**config.mk**
```make
export PLATFORM = asap7
export DESIGN_NAME = acquisition_scheduler
export DESIGN_NICKNAME = d
export VERILOG_FILES = /design/src/rtl/acquisition_scheduler_pkg.sv /design/src/rtl/free_channel_select.sv /design/src/rtl/acquisition_scheduler.sv
export SDC_FILE = /design/constraint.sdc
export NUM_CORES = 1
export LEC_CHECK = 0
export BUFFER_PORTS_ARGS = -buffer_cell BUFx4_ASAP7_75t_R
export CAP_MARGIN = 40
export CORE_MARGIN = 0.5
export CORE_UTILIZATION = 50
export CORNER = TC
export CTS_BUF_LIST = BUFx8_ASAP7_75t_R
export DETAILED_ROUTE_END_ITERATION = 6
export PLACE_DENSITY = 0.79
export SLEW_MARGIN = 30
export SYNTH_ARGS = -nofsm -noshare
export SYNTH_HDL_FRONTEND = slang
export SYNTH_HIERARCHICAL = 1
export SYNTH_MINIMUM_KEEP_SIZE = 0
export SYNTH_SLANG_ARGS = --single-unit
export TNS_END_PERCENT = 1
```
**constraint.sdc**
```tcl
# times in ps, capacitances in fF
create_clock -name clk -period 469 [get_ports clk]
set_input_delay 93.8 -clock clk [delete_from_list [all_inputs] [get_ports clk]]
set_output_delay 93.8 -clock clk [all_outputs]
set_load 1 [all_outputs]
```
**src/rtl/acquisition_scheduler_pkg.sv**
```systemverilog
// Shared widths, state encoding and acquisition result payload for the acquisition scheduler.
package acquisition_scheduler_pkg;

    localparam int unsigned I2Q2_WIDTH        = 32;
    localparam int unsigned DOPPLER_INC_WIDTH = 16;
    localparam int unsigned CS_WIDTH          = 11;

    typedef enum logic [2:0] {
        ST_IDLE   = 3'd0,
        ST_SELECT = 3'd1,
        ST_SETTLE = 3'd2,
        ST_START  = 3'd3,
        ST_WAIT   = 3'd4,
        ST_EVAL   = 3'd5,
        ST_ASSIGN = 3'd6
    } asch_state_e;

    typedef struct packed {
        logic [I2Q2_WIDTH-1:0]        i2q2;
        logic [DOPPLER_INC_WIDTH-1:0] doppler;
        logic [CS_WIDTH-1:0]          code_shift;
    } acq_result_t;

endpackage

```
**src/rtl/free_channel_select.sv**
```systemverilog
// Lowest-index free tracking channel: priority encoder over the busy vector.
module free_channel_select #(
    parameter int unsigned NUM_CHANNELS = 4,
    parameter int unsigned IDX_WIDTH    = 2
) (
    input  logic [NUM_CHANNELS-1:0] chan_busy,
    output logic [IDX_WIDTH-1:0]    free_idx_c,
    output logic                    any_free_c
);

    // Scan high to low so the lowest free index is the last one written.
    always_comb begin
        free_idx_c = '0;
        any_free_c = 1'b0;
        for (int i = int'(NUM_CHANNELS) - 1; i >= 0; i--) begin
            if (!chan_busy[i]) begin
                free_idx_c = IDX_WIDTH'(i);
                any_free_c = 1'b1;
            end
        end
    end

endmodule

```
**src/rtl/acquisition_scheduler.sv**
```systemverilog
// Round-robin PRN search sequencer: drives the acquisition controller and hands
// detections to the lowest free tracking channel.
module acquisition_scheduler
    import acquisition_scheduler_pkg::*;
#(
    parameter int unsigned NUM_CHANNELS  = 4,
    parameter int unsigned NUM_PRNS      = 32,
    parameter int unsigned PRN_WIDTH     = 6,
    parameter int unsigned SETTLE_CYCLES = 4
) (
    input  logic                         clk,
    input  logic                         global_reset,
    input  logic                         scheduler_enable,
    input  logic [I2Q2_WIDTH-1:0]        acq_threshold,
    output logic [PRN_WIDTH-1:0]         acq_prn,
    output logic                         start_acquisition,
    input  logic                         acquisition_complete,
    input  logic [I2Q2_WIDTH-1:0]        peak_i2q2,
    input  logic [DOPPLER_INC_WIDTH-1:0] peak_doppler,
    input  logic [CS_WIDTH-1:0]          peak_code_shift,
    input  logic [NUM_CHANNELS-1:0]      chan_release,
    output logic [NUM_CHANNELS-1:0]      chan_start,
    output logic [PRN_WIDTH-1:0]         chan_prn,
    output logic [DOPPLER_INC_WIDTH-1:0] chan_doppler,
    output logic [CS_WIDTH-1:0]          chan_code_shift,
    output logic [NUM_CHANNELS-1:0]      chan_busy,
    output logic [NUM_PRNS-1:0]          tracked_mask,
    output logic                         busy
);

    localparam int unsigned IDX_WIDTH = (NUM_CHANNELS > 1) ? $clog2(NUM_CHANNELS) : 1;
    localparam int unsigned CNT_WIDTH = $clog2(SETTLE_CYCLES + 1);

    asch_state_e            state;
    logic [PRN_WIDTH-1:0]   scan_ptr;
    logic [CNT_WIDTH-1:0]   settle_cnt;
    acq_result_t            result;
    logic [PRN_WIDTH-1:0]   prn_reg [NUM_CHANNELS];

    logic [IDX_WIDTH-1:0]    free_idx;
    logic                    any_free;
    logic [NUM_CHANNELS-1:0] rel_valid;
    logic [NUM_CHANNELS-1:0] set_chan;
    logic [NUM_PRNS-1:0]     clr_mask;
    logic [NUM_PRNS-1:0]     set_prn;
    logic                    do_assign;
    logic                    ptr_tracked;
    logic                    stop;

    function automatic logic [PRN_WIDTH-1:0] wrap_inc(input logic [PRN_WIDTH-1:0] p);
        return (p == PRN_WIDTH'(NUM_PRNS)) ? PRN_WIDTH'(1) : p + PRN_WIDTH'(1);
    endfunction

    function automatic logic [NUM_PRNS-1:0] prn_bit(input logic [PRN_WIDTH-1:0] p);
        return NUM_PRNS'(1) << (p - PRN_WIDTH'(1));
    endfunction

    free_channel_select #(
        .NUM_CHANNELS (NUM_CHANNELS),
        .IDX_WIDTH    (IDX_WIDTH)
    ) u_free_channel_select (
        .chan_busy  (chan_busy),
        .free_idx_c (free_idx),
        .any_free_c (any_free)
    );

    // Occupancy bookkeeping: releases clear, assignment sets (set wins on overlap).
    always_comb begin
        rel_valid = chan_release & chan_busy;
        clr_mask  = '0;
        for (int k = 0; k < int'(NUM_CHANNELS); k++) begin
            if (rel_valid[k]) begin
                clr_mask = clr_mask | prn_bit(prn_reg[k]);
            end
        end
        do_assign   = (state == ST_ASSIGN) && any_free;
        set_chan    = do_assign ? (NUM_CHANNELS'(1) << free_idx) : '0;
        set_prn     = do_assign ? prn_bit(acq_prn) : '0;
        ptr_tracked = |(tracked_mask & prn_bit(scan_ptr));
        stop        = !scheduler_enable || (&chan_busy) || (&tracked_mask);
    end

    always_ff @(posedge clk) begin
        if (global_reset) begin
            state             <= ST_IDLE;
            busy              <= 1'b0;
            acq_prn           <= PRN_WIDTH'(1);
            scan_ptr          <= PRN_WIDTH'(1);
            settle_cnt        <= '0;
            start_acquisition <= 1'b0;
            chan_start        <= '0;
            chan_prn          <= '0;
            chan_doppler      <= '0;
            chan_code_shift   <= '0;
            chan_busy         <= '0;
            tracked_mask      <= '0;
            result            <= '0;
            for (int k = 0; k < int'(NUM_CHANNELS); k++) begin
                prn_reg[k] <= '0;
            end
        end else begin
            start_acquisition <= 1'b0;
            chan_start        <= '0;
            chan_busy         <= (chan_busy & ~rel_valid) | set_chan;
            tracked_mask      <= (tracked_mask & ~clr_mask) | set_prn;

            case (state)
                ST_IDLE: begin
                    if (scheduler_enable && !(&chan_busy) && !(&tracked_mask)) begin
                        state <= ST_SELECT;
                        busy  <= 1'b1;
                    end
                end
                ST_SELECT: begin
                    if (stop) begin
                        state <= ST_IDLE;
                        busy  <= 1'b0;
                    end else if (!ptr_tracked) begin
                        acq_prn    <= scan_ptr;
                        settle_cnt <= CNT_WIDTH'(SETTLE_CYCLES);
                        state      <= ST_SETTLE;
                    end else begin
                        scan_ptr <= wrap_inc(scan_ptr);
                    end
                end
                ST_SETTLE: begin
                    if (settle_cnt > CNT_WIDTH'(1)) begin
                        settle_cnt <= settle_cnt - CNT_WIDTH'(1);
                    end else begin
                        settle_cnt <= '0;
                        state      <= ST_START;
                    end
                end
                ST_START: begin
                    start_acquisition <= 1'b1;
                    state             <= ST_WAIT;
                end
                ST_WAIT: begin
                    if (acquisition_complete) begin
                        result.i2q2       <= peak_i2q2;
                        result.doppler    <= peak_doppler;
                        result.code_shift <= peak_code_shift;
                        state             <= ST_EVAL;
                    end
                end
                ST_EVAL: begin
                    if ((result.i2q2 > acq_threshold) && any_free) begin
                        state <= ST_ASSIGN;
                    end else begin
                        scan_ptr <= wrap_inc(scan_ptr);
                        state    <= ST_SELECT;
                    end
                end
                ST_ASSIGN: begin
                    if (any_free) begin
                        chan_start        <= set_chan;
                        chan_prn          <= acq_prn;
                        chan_doppler      <= result.doppler;
                        chan_code_shift   <= result.code_shift;
                        prn_reg[free_idx] <= acq_prn;
                    end
                    scan_ptr <= wrap_inc(scan_ptr);
                    state    <= ST_SELECT;
                end
                default: begin
                    state <= ST_IDLE;
                    busy  <= 1'b0;
                end
            endcase
        end
    end

endmodule

```
**asap7_excerpts/config.mk**
```make
# From asap7/config.mk (excerpt)
# The design's config.mk overrides what is set with ?=.
export DONT_USE_CELLS          = *x1p*_ASAP7* *xp*_ASAP7*
export DONT_USE_CELLS          += SDF* ICG*
export IO_PLACER_H             ?= M4
export IO_PLACER_V             ?= M5
export MIN_ROUTING_LAYER       ?= M2
export MIN_CLK_ROUTING_LAYER   ?= M4
export MAX_ROUTING_LAYER       ?= M7
```
**asap7_excerpts/tech.lef**
```lef
# From asap7/lef/asap7_tech_1x_201209.lef (excerpt)
LAYER M1
  TYPE ROUTING ;
  DIRECTION VERTICAL ;
  PITCH 0.036 ;
  WIDTH 0.018 ;
END M1
LAYER M2
  TYPE ROUTING ;
  DIRECTION HORIZONTAL ;
  WIDTH 0.018 ;
  PITCH 0.045 0.036 ;
END M2
LAYER M3
  TYPE ROUTING ;
  DIRECTION VERTICAL ;
  PITCH 0.036 ;
  WIDTH 0.018 ;
END M3
LAYER M4
  TYPE ROUTING ;
  DIRECTION HORIZONTAL ;
  PITCH 0.048 ;
  WIDTH 0.024 ;
END M4
LAYER M5
  TYPE ROUTING ;
  DIRECTION VERTICAL ;
  PITCH 0.048 ;
  WIDTH 0.024 ;
END M5
LAYER M6
  TYPE ROUTING ;
  DIRECTION HORIZONTAL ;
  PITCH 0.064 ;
  WIDTH 0.032 ;
END M6
LAYER M7
  TYPE ROUTING ;
  DIRECTION VERTICAL ;
  PITCH 0.064 ;
  WIDTH 0.032 ;
  TYPE ROUTING ;
  DIRECTION VERTICAL ;
END M7
# From asap7/lef/asap7sc7p5t_28_R_1x_220121a.lef (excerpt)
SITE asap7sc7p5t
  CLASS CORE ;
  SIZE 0.054 BY 0.270 ;
END asap7sc7p5t
```
**asap7_excerpts/setRC.tcl**
```tcl
# From asap7/setRC.tcl (excerpt)
# Resistance in kohm and capacitance in fF, per um of wire. Final timing uses extracted values instead.
set_layer_rc -layer M2 -resistance 4.62311E-02 -capacitance 1.84542E-01
set_layer_rc -layer M3 -resistance 3.63251E-02 -capacitance 1.53955E-01
set_layer_rc -layer M4 -resistance 2.03083E-02 -capacitance 1.89434E-01
set_layer_rc -layer M5 -resistance 1.93005E-02 -capacitance 1.71593E-01
set_layer_rc -layer M6 -resistance 1.18619E-02 -capacitance 1.76146E-01
set_layer_rc -layer M7 -resistance 1.25311E-02 -capacitance 1.47030E-01
set_wire_rc -signal -resistance 3.23151E-02 -capacitance 1.73323E-01
set_wire_rc -clock -resistance 5.13971E-02 -capacitance 1.44549E-01
```
**asap7_excerpts/cells.lib**
```liberty
/* An excerpt, not the whole library; the values are those that the flow read. Cells: for some kinds
   of gate, the type with the most total area after synthesis of run 1. It also covers part of the
   worst setup path after layout of run 1. Delay tables are given for some arcs of that path, cut to
   the rows and columns near its slews and loads. Where several tables fit an arc's edges, the
   slowest sets its delay; tables that set no delay on this path are left out. Units and nominal
   conditions, the same in each file, are given once. Everything else is left out. */
/* asap7/lib/NLDM/asap7sc7p5t_AO_RVT_TT_nldm_211120.lib.gz */
library (asap7sc7p5t_AO_RVT_TT_nldm_211120) {
  delay_model : table_lookup;
  capacitive_load_unit (1,ff);
  leakage_power_unit : "1pW";
  time_unit : "1ps";
  voltage_unit : "1V";
  input_threshold_pct_fall : 50;
  input_threshold_pct_rise : 50;
  nom_temperature : 25;
  nom_voltage : 0.7;
  output_threshold_pct_fall : 50;
  output_threshold_pct_rise : 50;
  slew_lower_threshold_pct_fall : 10;
  slew_lower_threshold_pct_rise : 10;
  slew_upper_threshold_pct_fall : 90;
  slew_upper_threshold_pct_rise : 90;
  operating_conditions (PVT_0P7V_25C) {
    process : 1;
    temperature : 25;
    voltage : 0.7;
  }
  lu_table_template (delay_template_7x7_x1) {
    variable_1 : input_net_transition;
    variable_2 : total_output_net_capacitance;
  }
  cell (AO21x2_ASAP7_75t_R) {
    area : 0.10206;
    pin (Y) {
      direction : output;
      function : "(A1 * A2) + (B)";
      max_capacitance : 92.16;
      timing () {
        related_pin : "A2";
        timing_sense : positive_unate;
        timing_type : combinational;
        cell_fall (delay_template_7x7_x1) {
          index_1 ("10, 20");
          index_2 ("2.88, 5.76");
          values ( \
            "28.4278, 34.1788", \
            "31.4617, 37.1796" \
          );
        }
      }
    }
    pin (A1) {
      direction : input;
      capacitance : 0.556339;
    }
    pin (A2) {
      direction : input;
      capacitance : 0.5718;
    }
    pin (B) {
      direction : input;
      capacitance : 0.572446;
    }
  }
}
/* asap7/lib/NLDM/asap7sc7p5t_INVBUF_RVT_TT_nldm_220122.lib.gz */
library (asap7sc7p5t_INVBUF_RVT_TT_nldm_211120) {
  cell (INVx1_ASAP7_75t_R) {
    area : 0.04374;
    leakage_power () {
      value : 51.1588;
    }
    pin (Y) {
      direction : output;
      function : "!A";
      max_capacitance : 46.08;
    }
    pin (A) {
      direction : input;
      capacitance : 0.619928;
    }
  }
}
/* asap7/lib/NLDM/asap7sc7p5t_OA_RVT_TT_nldm_211120.lib.gz */
library (asap7sc7p5t_OA_RVT_TT_nldm_211120) {
  lu_table_template (delay_template_7x7_x1) {
    variable_1 : input_net_transition;
    variable_2 : total_output_net_capacitance;
  }
  cell (OA211x2_ASAP7_75t_R) {
    area : 0.11664;
    leakage_power () {
      value : 158.446;
    }
    pin (Y) {
      direction : output;
      function : "(A1 * B * C) + (A2 * B * C)";
      max_capacitance : 92.16;
      timing () {
        related_pin : "B";
        timing_sense : positive_unate;
        timing_type : combinational;
        when : "(A1 * A2 * C)";
        cell_fall (delay_template_7x7_x1) {
          index_1 ("20, 40, 80");
          index_2 ("1.44, 2.88");
          values ( \
            "40.1358, 44.159", \
            "47.7278, 51.6978", \
            "61.6576, 65.7377" \
          );
        }
      }
    }
    pin (A1) {
      direction : input;
      capacitance : 0.488092;
    }
    pin (A2) {
      direction : input;
      capacitance : 0.516908;
    }
    pin (B) {
      direction : input;
      capacitance : 0.393812;
    }
    pin (C) {
      direction : input;
      capacitance : 0.404454;
    }
  }
}
/* asap7/lib/NLDM/asap7sc7p5t_SEQ_RVT_TT_nldm_220123.lib */
library (asap7sc7p5t_SEQ_RVT_TT_nldm_220123) {
  cell (DFFHQNx1_ASAP7_75t_R) {
    area : 0.2916;
    leakage_power () {
      value : 229.737;
    }
    pin (QN) {
      direction : output;
      function : "IQN";
      max_capacitance : 46.08;
    }
    pin (CLK) {
      direction : input;
      capacitance : 0.474736;
    }
    pin (D) {
      direction : input;
      capacitance : 0.558822;
    }
    ff (IQN,IQNN) {
      clocked_on : "CLK";
      next_state : "!D";
    }
  }
}
/* asap7/lib/NLDM/asap7sc7p5t_SIMPLE_RVT_TT_nldm_211120.lib.gz */
library (asap7sc7p5t_SIMPLE_RVT_TT_nldm_211120) {
  lu_table_template (delay_template_7x7_x1) {
    variable_1 : input_net_transition;
    variable_2 : total_output_net_capacitance;
  }
  cell (AND3x2_ASAP7_75t_R) {
    area : 0.10206;
    pin (Y) {
      direction : output;
      function : "(A * B * C)";
      max_capacitance : 92.16;
      timing () {
        related_pin : "C";
        timing_sense : positive_unate;
        timing_type : combinational;
        cell_rise (delay_template_7x7_x1) {
          index_1 ("20, 40");
          index_2 ("1.44, 2.88, 5.76, 11.52");
          values ( \
            "31.2282, 35.4503, 42.4822, 54.8021", \
            "34.4081, 38.6783, 45.7225, 58.0722" \
          );
        }
      }
    }
    pin (A) {
      direction : input;
      capacitance : 0.590458;
    }
    pin (B) {
      direction : input;
      capacitance : 0.550805;
    }
    pin (C) {
      direction : input;
      capacitance : 0.584114;
    }
  }
  cell (NAND2x1_ASAP7_75t_R) {
    area : 0.08748;
    leakage_power () {
      value : 91.2355;
    }
    pin (Y) {
      direction : output;
      function : "(!A) + (!B)";
      max_capacitance : 46.08;
    }
    pin (A) {
      direction : input;
      capacitance : 0.990183;
    }
    pin (B) {
      direction : input;
      capacitance : 0.990331;
    }
  }
  cell (OR3x1_ASAP7_75t_R) {
    area : 0.08748;
    pin (Y) {
      direction : output;
      function : "(A) + (B) + (C)";
      max_capacitance : 46.08;
      timing () {
        related_pin : "A";
        timing_sense : positive_unate;
        timing_type : combinational;
        cell_fall (delay_template_7x7_x1) {
          index_1 ("10, 20, 40");
          index_2 ("1.44, 2.88");
          values ( \
            "30.3813, 36.3023", \
            "33.2429, 39.1567", \
            "38.7962, 44.7739" \
          );
        }
      }
    }
    pin (A) {
      direction : input;
      capacitance : 0.591509;
    }
    pin (B) {
      direction : input;
      capacitance : 0.553062;
    }
    pin (C) {
      direction : input;
      capacitance : 0.553348;
    }
  }
}
```
== Word level (Yosys, flattened, before mapping) ==
Memories as Yosys holds them, arrays and structs flattened.
Cells that the tools add are included.
Storage, ports and cells
  register bits: 152
  bits in writable memories: 24
  bits of input ports: 99
  word-level logic and storage cells: 133
  memories kept: 1
Cells by class
  add/subtract/negate cells: 8
  order comparisons: 2
  equality and inequality tests: 16
  shift-type cells: 7
  multiplexer cells: 43
  bitwise gates (word level): 16
  reduce and logical (&&, ||, !) cells: 25
Memories
  prn_reg: words 4, bits a word 6, read ports 4, clocked after memory_dff 0, wr ports 4, RTL line acquisition_scheduler.sv:38  | logic [PRN_WIDTH-1:0] prn_reg [NUM_CHANNELS];
Operators with widths (count)
  1-bit by 6-bit << shifter with 32-bit output, first input constant: 6
  32-bit 2-to-1 mux: 5
  32-bit OR: 4
  32-bit AND: 2
  6-bit by 1-bit subtractor with 6-bit output, second input constant: 6
  32-bit greater-than comparator: 1
  32-bit inverter: 1
  32-bit AND reduction: 1
  32-bit OR reduction: 1
  6-bit 2-to-1 mux: 5
  3-bit 2-to-1 mux: 9
  3-bit case mux with 7 select lines: 1
  6-bit case mux with 3 select lines: 1
  2-bit inequality test, second input constant: 8
  1-bit 2-to-1 mux: 14
  4-bit AND reduction: 3
  2-bit 2-to-1 mux: 5
  3-bit == test, second input constant: 3
  3-bit AND reduction: 3
  4-bit AND: 2
  6-bit by 1-bit adder with 6-bit output, second input constant: 1
  3-bit by 2-bit == test with 1-bit output, second input constant: 2
  6-bit == test, second input constant: 1
  3-bit case mux with 2 select lines: 1
  other kinds (20): 31

== Logic depth before layout (Yosys ltp) ==
Gate-level depths: netlist of run 1.
  depth after elaboration: 12
  depth in mapped cells: 12
  gate-level depth less buffers: 10

== Hierarchy ==
Netlist of run 1, hierarchy kept.
Modules (own cells, without submodules)
  acquisition_scheduler: instances 1, cells each 1164, area each 143.219 sq um, seq. area each 51.322 sq um
  free_channel_select: instances 1, cells each 7, area each 0.569 sq um, seq. area each 0.000 sq um

== Least setup slack after synthesis of run 1 ==
Ideal clock, no wire load.
  kind: input to register
  start point: input port acq_threshold[22]
  end point: register scan_ptr[0]
  library setup time: 20.9 ps
  data arrival time: 412.5 ps
  data required time: 448.1 ps
  setup slack: 35.6 ps
  cell stages on the path: 11
  path buffers: 1
  path through: XNOR2x1 -> OR4x1 -> OR3x1 -> OR5x1 -> OA211x2 -> AO21x2 -> NAND3x1 -> AND3x2 -> BUFx6f -> XNOR2x2 -> NAND2x1
On the way
  longest elaborated chain between the ends: 4
RTL lines
  from (decl): RTL line acquisition_scheduler.sv:14  | input logic [I2Q2_WIDTH-1:0] acq_threshold,
  32-bit greater-than comparator: RTL line acquisition_scheduler.sv:147  | if ((result.i2q2 > acq_threshold) && any_free) begin
  1-bit logical AND: RTL line acquisition_scheduler.sv:147
  2-bit inequality test (no source line)
  4-bit AND reduction (no source line)
  to (signal assigned): RTL line acquisition_scheduler.sv:123  | scan_ptr <= wrap_inc(scan_ptr);
  to (signal assigned): RTL line acquisition_scheduler.sv:150  | scan_ptr <= wrap_inc(scan_ptr);
  to (signal assigned): RTL line acquisition_scheduler.sv:162  | scan_ptr <= wrap_inc(scan_ptr);
  to (decl): RTL line acquisition_scheduler.sv:35  | logic [PRN_WIDTH-1:0] scan_ptr;
No other way between the ends.
A chain may end at the register's enable or synchronous reset.

== Final worst setup path of run 1 ==
  start point: register result[49] in the netlist's numbering
  end point: register scan_ptr[1]
On the way
  longest elaborated chain between the ends: 4
RTL lines
  from (decl): RTL line acquisition_scheduler.sv:37  | acq_result_t result;
  32-bit greater-than comparator: RTL line acquisition_scheduler.sv:147
  1-bit logical AND: RTL line acquisition_scheduler.sv:147
  2-bit inequality test (no source line)
  4-bit AND reduction (no source line)
No other way between the ends.

== Cells and area after synthesis of run 1, for the excerpt's cell types ==
Cells by type
  DFFHQNx1: count 176, area of all instances 51.322 sq um
  OA211x2: count 126, area of all instances 14.697 sq um
  NAND2x1: count 150, area of all instances 13.122 sq um
  INVx1: count 141, area of all instances 6.167 sq um
  OR3x1: count 61, area of all instances 5.336 sq um
  AND3x2: count 2, area of all instances 0.204 sq um
  AO21x2: count 1, area of all instances 0.102 sq um
  other types (33): count 514, area of all instances 52.838 sq um
  total: count 1171, area of all instances 143.788 sq um

== Worst setup path after layout of run 1, arc by arc ==
With extracted wires. A load is pins plus wire; the timer also models wire resistance, so a delay can differ from the table's value at that load.
Start of the path
  kind: register to register
  launch clock arrival: 65.3 ps
Arcs
  DFFHQNx1: arc CLK -> QN, edges rise -> fall, wire delay to the input 0.0 ps, slew at the input 20.0 ps, output load 3.77 fF, cell delay 67.7 ps
  XNOR2x1: arc A -> Y, edges fall -> fall, wire delay to the input 0.4 ps, slew at the input 42.0 ps, output load 0.67 fF, cell delay 28.2 ps
  OR4x1: arc D -> Y, edges fall -> fall, wire delay to the input 0.1 ps, slew at the input 14.0 ps, output load 1.47 fF, cell delay 42.6 ps
  OR3x1: arc A -> Y, edges fall -> fall, wire delay to the input 0.1 ps, slew at the input 19.5 ps, output load 1.57 fF, cell delay 33.5 ps
  OR5x1: arc D -> Y, edges fall -> fall, wire delay to the input 0.3 ps, slew at the input 18.0 ps, output load 1.57 fF, cell delay 52.6 ps
  OA211x2: arc A2 -> Y, edges fall -> fall, wire delay to the input 0.2 ps, slew at the input 22.8 ps, output load 0.60 fF, cell delay 34.4 ps
  AO21x2: arc A2 -> Y, edges fall -> fall, wire delay to the input 0.0 ps, slew at the input 12.6 ps, output load 3.50 fF, cell delay 30.0 ps
  NAND3x1: arc C -> Y, edges fall -> rise, wire delay to the input 1.1 ps, slew at the input 19.4 ps, output load 0.67 fF, cell delay 19.2 ps
  AND3x2: arc C -> Y, edges rise -> rise, wire delay to the input 0.1 ps, slew at the input 20.2 ps, output load 5.13 fF, cell delay 40.6 ps
  BUFx6f: arc A -> Y, edges rise -> rise, wire delay to the input 0.9 ps, slew at the input 31.6 ps, output load 5.92 fF, cell delay 24.9 ps
  OAI21x1: arc A2 -> Y, edges rise -> fall, wire delay to the input 0.9 ps, slew at the input 14.1 ps, output load 0.54 fF, cell delay 9.4 ps
  OA211x2: arc B -> Y, edges fall -> fall, wire delay to the input 0.0 ps, slew at the input 24.3 ps, output load 0.73 fF, cell delay 39.8 ps
At the end point
  data arrival time: 492.3 ps
  data required time: 528.0 ps
  setup slack: 35.8 ps

==> results of run 1 <==
==> synthesized netlist by cell type (all sizes together) (5+ instances only) <==
cell type,instances
OAI22,9
AND2,55
XNOR2,30
OAI21,9
NOR2,32
AOI21,24
MAJ,5
NAND2,150
INV,142
OR2,18
OA21,19
OR5,12
OA33,5
OR4,25
AND3,62
AO32,19
AO21,41
OA211,126
OR3,61
AND4,37
DFFHQN,176
AO221,20
BUF,74
OA22,5
==> kinds of logic after synthesis <==
kind of cell,Yosys count
compound gates,286
xor+xnor,31
fa+ha+maj,5
buf+inv,216
flops,176
simple gates,457
==> layout make-up <==
| type | count | area (um2) | share of cell area, % |
|---|---|---|---|
| multi-input cells | 779 | 80.7 | 47.8 |
| flip-flops and latches | 176 | 51.3 | 30.4 |
| repair buffers | 203 | 21.0 | 12.4 |
| inverters | 142 | 6.24 | 3.70 |
| well taps | 124 | 3.62 | 2.14 |
| clock buffers | 17 | 2.97 | 1.76 |
| clock inverters | 15 | 2.81 | 1.67 |
==> power by group through the flow <==
stage | Combinational (mW) | Sequential, mW | Clock (mW)
global route | 0.0798 | 0.457 | 0.364
global placement | 0.0753 | 0.475 | 0
detailed placement | 0.0762 | 0.475 | 0
floorplan | 0.0482 | 0.471 | 0
CTS | 0.0764 | 0.457 | 0.352
finish | 0.0769 | 0.457 | 0.350
==> critical path: stages, from the launching register on <==
cell and delay [ps]:
DFFHQNx1 68, XNOR2x1 28, OR4x1 43, OR3x1 34
OR5x1 53, OA211x2 34, AO21x2 30, NAND3x1 19
AND3x2 41, BUFx6f 25, OAI21x1 9, OA211x2 40
==> path summary, 6_finish.rpt <==
check	from	endpoint	slack (ps)	cells past startpoint
worst min register to register	prn_reg[3][4]	prn_reg[3][4]	63	1
worst min-delay path	global_reset	state[2]	48	2
worst max register to register	result[49]	scan_ptr[1]	36	11
worst max-delay path	result[49]	scan_ptr[1]	36	11
==> metrics by stage <==
| step | cells | power [mW] | TNS (ps) |
|---|---|---|---|
| finish | 1456 | 0.884 | 0 |
| global route | 1456 | 0.901 | 0 |
| CTS | 1455 | 0.886 | 0 |
| detailed placement | 1423 | 0.552 | -8.99 |
| global placement | 1423 | 0.551 | -2.87 |
| floorplan | 1171 | 0.520 | 0 |
==> metal layers <==
metal  global-route usage, %  wire length [um]  vias up
M6                         0                 1        0
M3                      25.6              1620     1006
M2                      29.1              1200     6160
M1                         -                 -     4428
M7                         0                 0        -
M5                      3.29               138        2
M4                      6.64               533      167
==> results.toml, run 1 <==
[grt]
grt_pass1_wl_mm = 5.42
globalRouteTotalUtil_pct = 13.2
grt_max_degree = 130
grt_pass1_vias = 10700
grt_overflow = 0

[timing]
setup_viol = 0
rsz0062_at_grt = "false"
setup_ws_ps = 35.8
max_freq_mhz = 2310
period_share_pct = 92.4
worst_slew_pin_slew_ps = 184
hold_violations = 0
holdWs_ps = 47.5
period_minus_slack_ps = 433
maxSlewHeadroom_pct = 42.4
final-max-slew-violation-count = 0
clock-skew-final_ps = 6.21

[worst_setup_path]
crit_fanout = 7
startpoint_type = "register"
crit_type = "register to register"
cp.required_ps = 528
arrival_ps = 492
end_kind = "register"

[cells_and_area]
final_nets = 1418
largest_register_ffs = 59
n_fill_cell = 1485
final_cell_mix = "179 x BUFx4, 176 x DFFHQNx1, 150 x NAND2x1"
diodes = 0
layout_commonest_cell = "BUFx4"
drive_gt1_share_pct = 37.5
utilization_pct = 59.6
fin_area_um2 = 169
syn2layout_area_growth_pct = 17.2

[logic_synthesis]
avgSynthCellArea_um2 = 0.123
synth_top_area_share_pct = 35.7
synth_xor_xnor_area_share_pct = 3.56
synthAdderAreaFrac_pct = 0.456
syn_inst = 1171
ys_ff_latch = 176
synth-simple-area-share_pct = 28.8
syn-cell-area_um2 = 144
yosys_warnings = 33
yosysTopAreaCell = "DFFHQNx1"
synth_comb_area_leader = "simple AND/OR/NAND/NOR gates"
ys_seq_area_share_pct = 35.7
synth_top_flop_cell = "DFFHQNx1"
synthArstFlopShare_pct = 0
synth_cell_types = 40
syn_nets = 1270
synthTopCellsByArea = "DFFHQNx1 36%, OA211x2 10%, NAND2x1 9.1%, INVx1 4.3%, OR3x1 3.7%"
synth-compound-area-share_pct = 23.3

[placement]
preCtsSetupSlack_ps = -4.62
hpwl_mm = 2.61
place_area_um2 = 162
gp_congestion = 0.673
port_buffers = 179

[clock_network]
clk_latency_ps = 68
post_cts_resized = 0
numCtsBuffers = 17
cts_hold_buf = 0
cts.sinks = 176
clkTransAtPathRegs_ps = 21
htree_levels = 4
cts_setup_buffers = 0
tritoncts = "built"
cts_buffer_depth = 2
cts_root_buffer = "BUFx8"

[detailed_routing]
post-route-drc-count = 0
totalWireLength_mm = 3.49
first_pass_iters = 5
first_iter_violations = 426
vias = 11800
drt-wirelength-per-cell_um = 2.40
ant_nets = 0
avgViaCountPerCell = 8.08

[floorplanning]
core_um2 = 283
ios = 180
start_util_pct = 50.8
dieArea_um2 = 322
die_h_um = 18.0
die_x_um = 18.0
placementRows = 62

[power_and_ir_drop]
sw_frac_of_total_pct = 27.5
powerDensity_nw_per_um2 = 5240
peakVddDrop_v = 0.00278
leakagePower_nw = 177
clock_power_share_pct = 39.6
switching_power_mw = 0.243
internal-power_mw = 0.641
seqPwrFrac_pct = 51.7
pwr-share-comb_pct = 8.7

[status]
status = "completed"

[min_path]
min_path_type = "primary input to register"

[run]
cap_violations = 0
No activity file was read; power rests on OpenSTA's default activity.
==> run 2, diff against run 1 <==
--- a/config.mk
+++ b/config.mk
@@ -5,7 +5,7 @@
 export SDC_FILE = /design/constraint.sdc
 export NUM_CORES = 1
 export LEC_CHECK = 0
-export BUFFER_PORTS_ARGS = -buffer_cell BUFx4_ASAP7_75t_R
+export BUFFER_PORTS_ARGS = -buffer_cell BUFx2_ASAP7_75t_R
 export CAP_MARGIN = 40
 export CORE_MARGIN = 0.5
 export CORE_UTILIZATION = 50
==> run 2 against run 1 <==
First-iteration DRC count is 5.9% lower; routed wire length is 1.8% lower; largest power group unchanged; final cell count is 0.21% lower; largest cell class unchanged; highest routed layer unchanged.
==> results.toml, run 2 (synthesized netlist as in run 1, its figures left out) <==
[cells_and_area]
drive_gt1_share_pct = 37.4
largest_register_ffs = 59
final_nets = 1415
layout_commonest_cell = "BUFx2"
final_cell_mix = "179 x BUFx2, 176 x DFFHQNx1, 150 x NAND2x1"
diodes = 0
n_fill_cell = 1491
seq_area_um2 = 51.3
multi_input_area_um2 = 80.7
syn2layout_area_growth_pct = 13.6
final_cell_count_no_fill = 1453

[clock_network]
cts_root_buffer = "BUFx8"
htree_levels = 4
tritoncts = "built"
clkTransAtPathRegs_ps = 20
clk_latency_ps = 67
numCtsBuffers = 17
cts.sinks = 176
cts_hold_buf = 0
cts_buffer_depth = 2
post_cts_resized = 0
cts_setup_buffers = 0

[worst_setup_path]
crit_type = "register to register"
startpoint_type = "register"
crit_fanout = 7
path_cells = "XNOR2x1, OR4x1, OR3x1, OR5x1, OA211x2, AO21x2, NAND3x1, AND3x2, BUFx6f, OAI21x1, OA211x2"
crit_path_frequent_cell = "OA211x2"
critPathMaxStageDelay_ps = 68
end_kind = "register"
critPathTopFamily = "simple AND/OR/NAND/NOR gates"
cp.required_ps = 528
arrival_ps = 495
rrSetupSlack_ps = 33
cp.buffers_inverters = 1
critPathSlowestCell = "DFFHQNx1"

[timing]
setup_tns_ps = 0
rsz0062_at_grt = "false"
period_share_pct = 93.0
max_freq_mhz = 2290
clock-skew-final_ps = 6.50
worst_slew_pin_slew_ps = 180
maxSlewHeadroom_pct = 43.7
setup_viol = 0
period_minus_slack_ps = 436
hold_violations = 0
final-max-slew-violation-count = 0

[detailed_routing]
first_pass_iters = 4
post-route-drc-count = 0
vias = 11700
first_iter_violations = 401
avgViaCountPerCell = 8.03
ant_nets = 0
drt-wirelength-per-cell_um = 2.36
totalWireLength_mm = 3.43

[power_and_ir_drop]
leakagePower_nw = 163
power_mw = 0.874
pwr-share-comb_pct = 7.7
peakVddDrop_v = 0.00254
seqPwrFrac_pct = 52.3
powerDensity_nw_per_um2 = 5350
clock_power_share_pct = 40.0
sw_frac_of_total_pct = 26.6
internal-power_mw = 0.642
switching_power_mw = 0.232

[grt]
globalRouteTotalUtil_pct = 12.7
grt_overflow = 0
grt_max_degree = 130
grt_pass1_wl_mm = 5.25
grt_pass1_vias = 10300

[placement]
dp.cells = 1420
hpwl_mm = 2.57
port_buffers = 179
gp_congestion = 0.654

[floorplanning]
die_h_um = 18.0
ios = 180
die_x_um = 18.0
dieArea_um2 = 322
start_util_pct = 50.8
placementRows = 62
core_um2 = 283

[run]
cap_violations = 0

[min_path]
min_path_type = "primary input to register"

[status]
status = "completed"
[run 2: worst register-to-register path: cells and delay by family (launching register included)]
family	cells	stage delay [ps]
buffers and inverters	1	26
AOI/OAI and AO/OA	4	116
xor gates and xnor gates	1	29
DFF	1	68
and+or+nand+nor	5	192
[run 2: metrics by stage]
stage / hold WS (ps) / worst slack, ps / utilization (%) / instance area (um2)
2_1_floorplan: 58.6 / 35.6 / - / 144
3_3_place_gp: 61.8 / -1.53 / 55.4 / 157
3_5_place_dp: 62.7 / -4.62 / 55.4 / 157
4_1_cts: 49.4 / 31.3 / 57.6 / 163
5_1_grt: 48.7 / 20.0 / 57.7 / 163
6_report: 51.7 / 32.8 / 57.7 / 163
[run 2: power by group through the flow]
stage	registers [mW]	logic, mW	clock network (mW)
finish	0.457	0.0676	0.350
detailed placement	0.475	0.0669	0
global placement	0.475	0.0662	0
global route	0.457	0.0705	0.364
CTS	0.457	0.0671	0.351
floorplan	0.471	0.0482	0
[run 2: per-layer routing]
layer  routed length, um  vias to the layer above  global-route usage, %
M1                     -                     4423                      -
M4                   509                      134                   5.56
M2                  1210                     6096                   29.3
M6                     2                        0                      0
M3                  1630                     1014                   25.0
M5                    83                        5                   2.28
M7                     0                        -                      0
[run 2: path summary, 6_finish.rpt]
path,from,endpoint,cells after the start
setup / recovery,result[49],scan_ptr[1],11
hold / removal,chan_release[3],chan_busy[3],3
setup reg to reg,result[49],scan_ptr[1],11
hold reg to reg,prn_reg[3][5],prn_reg[3][5],1
[run 2: cell type report]
type | instances | share of cell area (%)
multi-input combinational | 779 | 49.4
sequential | 176 | 31.4
timing repair buffer | 200 | 9.47
inverter | 142 | 3.82
tap | 124 | 2.21
clock buffer | 19 | 2.03
clock inverter | 13 | 1.69
==> run 3, diff against run 2 <==
--- a/config.mk
+++ b/config.mk
@@ -7,12 +7,14 @@
 export LEC_CHECK = 0
 export BUFFER_PORTS_ARGS = -buffer_cell BUFx2_ASAP7_75t_R
 export CAP_MARGIN = 40
+export CELL_PAD_IN_SITES_DETAIL_PLACEMENT = 0
+export CELL_PAD_IN_SITES_GLOBAL_PLACEMENT = 1
 export CORE_MARGIN = 0.5
-export CORE_UTILIZATION = 50
+export CORE_UTILIZATION = 46
 export CORNER = TC
 export CTS_BUF_LIST = BUFx8_ASAP7_75t_R
 export DETAILED_ROUTE_END_ITERATION = 6
-export PLACE_DENSITY = 0.79
+export PLACE_DENSITY = 0.9
 export SLEW_MARGIN = 30
 export SYNTH_ARGS = -nofsm -noshare
 export SYNTH_HDL_FRONTEND = slang
==> run 3 against run 2 <==
Global-route usage shrank 0.61 points; flip-flop and latch count is the same; non-clock buffer count is 3 higher; first-iteration DRC count is 6.7% higher; die area up 8.2%; core utilization shrank 4.8 points; count of clock-buffer cells in the layout stayed put; sequential power is essentially flat; routed wire length rose by 1.8%; clock skew fell by 0.72 ps; worst hold slack worse by 2.9 ps; combinational power about the same; critical path type unchanged.
==> results.toml, run 3 (synthesized netlist as in run 1, its figures left out) <==
[worst_setup_path]
arrival_ps = 497
critPathTopFamily = "simple AND/OR/NAND/NOR gates"
path_cells = "XNOR2x1, OR4x1, OR3x1, OR5x1, OA211x2, AO21x2, NAND3x1, AND3x2, BUFx6f, OAI21x1, OA211x2"
cp.required_ps = 527
r2r-end = "scan_ptr[1]"
cp.buffers_inverters = 1
endpoint = "scan_ptr[1]"
rrSetupSlack_ps = 30
r2r-start = "result[49]"
critPathMaxStageDelay_ps = 68
crit_fanout = 7
crit_type = "register to register"
ff2ff_path_depth = 11
critPathSlowestCell = "DFFHQNx1"
end_kind = "register"
cp.depth = 11
cp-startpoint = "result[49]"
startpoint_type = "register"
crit_path_frequent_cell = "OA211x2"

[status]
status = "completed"

[timing]
clock-skew-final_ps = 5.79
setup_viol = 0
max_freq_mhz = 2280
worst_slew_pin_slew_ps = 211
maxSlewHeadroom_pct = 34.2
final-max-slew-violation-count = 0
period_share_pct = 93.6
rsz0062_at_grt = "false"
hold_violations = 0
period_minus_slack_ps = 439
holdWs_ps = 48.7
setup_tns_ps = 0
setup_ws_ps = 30.0

[clock_network]
clk_latency_ps = 67
clkTransAtPathRegs_ps = 19
cts_buffer_depth = 2
numCtsBuffers = 17
tritoncts = "built"
htree_levels = 4
cts.sinks = 176
cts_setup_buffers = 0
cts_root_buffer = "BUFx8"
cts_hold_buf = 0
post_cts_resized = 0

[cells_and_area]
diodes = 0
final_nets = 1418
layout_commonest_cell = "BUFx2"
syn2layout_area_growth_pct = 13.8
n_fill_cell = 1632
drive_gt1_share_pct = 37.5
final_cell_mix = "179 x BUFx2, 176 x DFFHQNx1, 150 x NAND2x1"
largest_register_ffs = 59

[floorplanning]
ios = 180
placementRows = 65
core_um2 = 309
dieArea_um2 = 349
start_util_pct = 46.5
die_h_um = 18.7
die_x_um = 18.7

[placement]
gp_congestion = 0.645
preCtsSetupSlack_ps = -5.54
hpwl_mm = 2.65
port_buffers = 179

[detailed_routing]
wl_m2_mm = 1.26
first_pass_iters = 4
post-route-drc-count = 0
first_iter_violations = 428
totalWireLength_mm = 3.49
wl_m3_mm = 1.65
m4WireLength_um = 484
avgViaCountPerCell = 7.92
ant_nets = 0
vias = 11600
drt-wirelength-per-cell_um = 2.39

[min_path]
worstHoldPathCells = 3
min_path_type = "primary input to register"

[grt]
grt_pass1_wl_mm = 5.31
grt_max_degree = 130
grt_overflow = 0
grt_pass1_vias = 10400
globalRouteTotalUtil_pct = 12.1

[power_and_ir_drop]
peakVddDrop_v = 0.00235
power_mw = 0.877
powerDensity_nw_per_um2 = 5360
leakagePower_nw = 163

[run]
cap_violations = 0
run 3: per-layer routing:
metal | share of wire [%] | vias to the layer above | global-route usage (%)
M1 | - | 4434 | -
M2 | 36 | 6102 | 27.1
M3 | 47 | 908 | 23.8
M4 | 14 | 123 | 5.89
M5 | 2.6 | 6 | 2.26
M6 | 0.057 | 0 | 0
M7 | 0 | - | 0
run 3: where the power goes:
part	internal [mW]	switching (mW)	leakage, nW
logic	0.0332	0.0341	118
registers	0.450	0.00734	38.5
clock network	0.160	0.193	6.74
run 3: how the worst min path moves through the flow:
stage                     from       endpoint  slack (ps)
6_report       chan_release[3]   chan_busy[3]          49
3_5_place_dp     prn_reg[3][4]  prn_reg[3][4]          64
2_1_floorplan    prn_reg[3][5]  prn_reg[3][5]          59
3_3_place_gp     prn_reg[3][5]  prn_reg[3][5]          63
5_1_grt        chan_release[3]   chan_busy[3]          44
4_1_cts        chan_release[3]   chan_busy[3]          46
run 3: through the flow:
step | cell area [um2] | util (%) | std cells
after detailed placement | 158 | 51.0 | 1430
after CTS | 164 | 53.0 | 1462
after floorplan | 144 | - | 1171
after global placement | 158 | 51.0 | 1430
after global routing | 164 | 53.0 | 1462
final | 164 | 53.0 | 1462
run 3: worst min-delay path, cell delays in order:
cell and delay, ps:
BUFx2 14, OR3x1 15, NAND2x1 7
run 3: layout make-up:
cell class              count  area (um2)  area share (%)
clock buffers              19        3.32            2.03
multi-input cells         779        80.7            49.3
clock inverters            13        2.80            1.71
repair buffers            203        15.5            9.47
inverters                 142        6.24            3.81
flip-flops and latches    176        51.3            31.4
well taps                 130        3.79            2.32
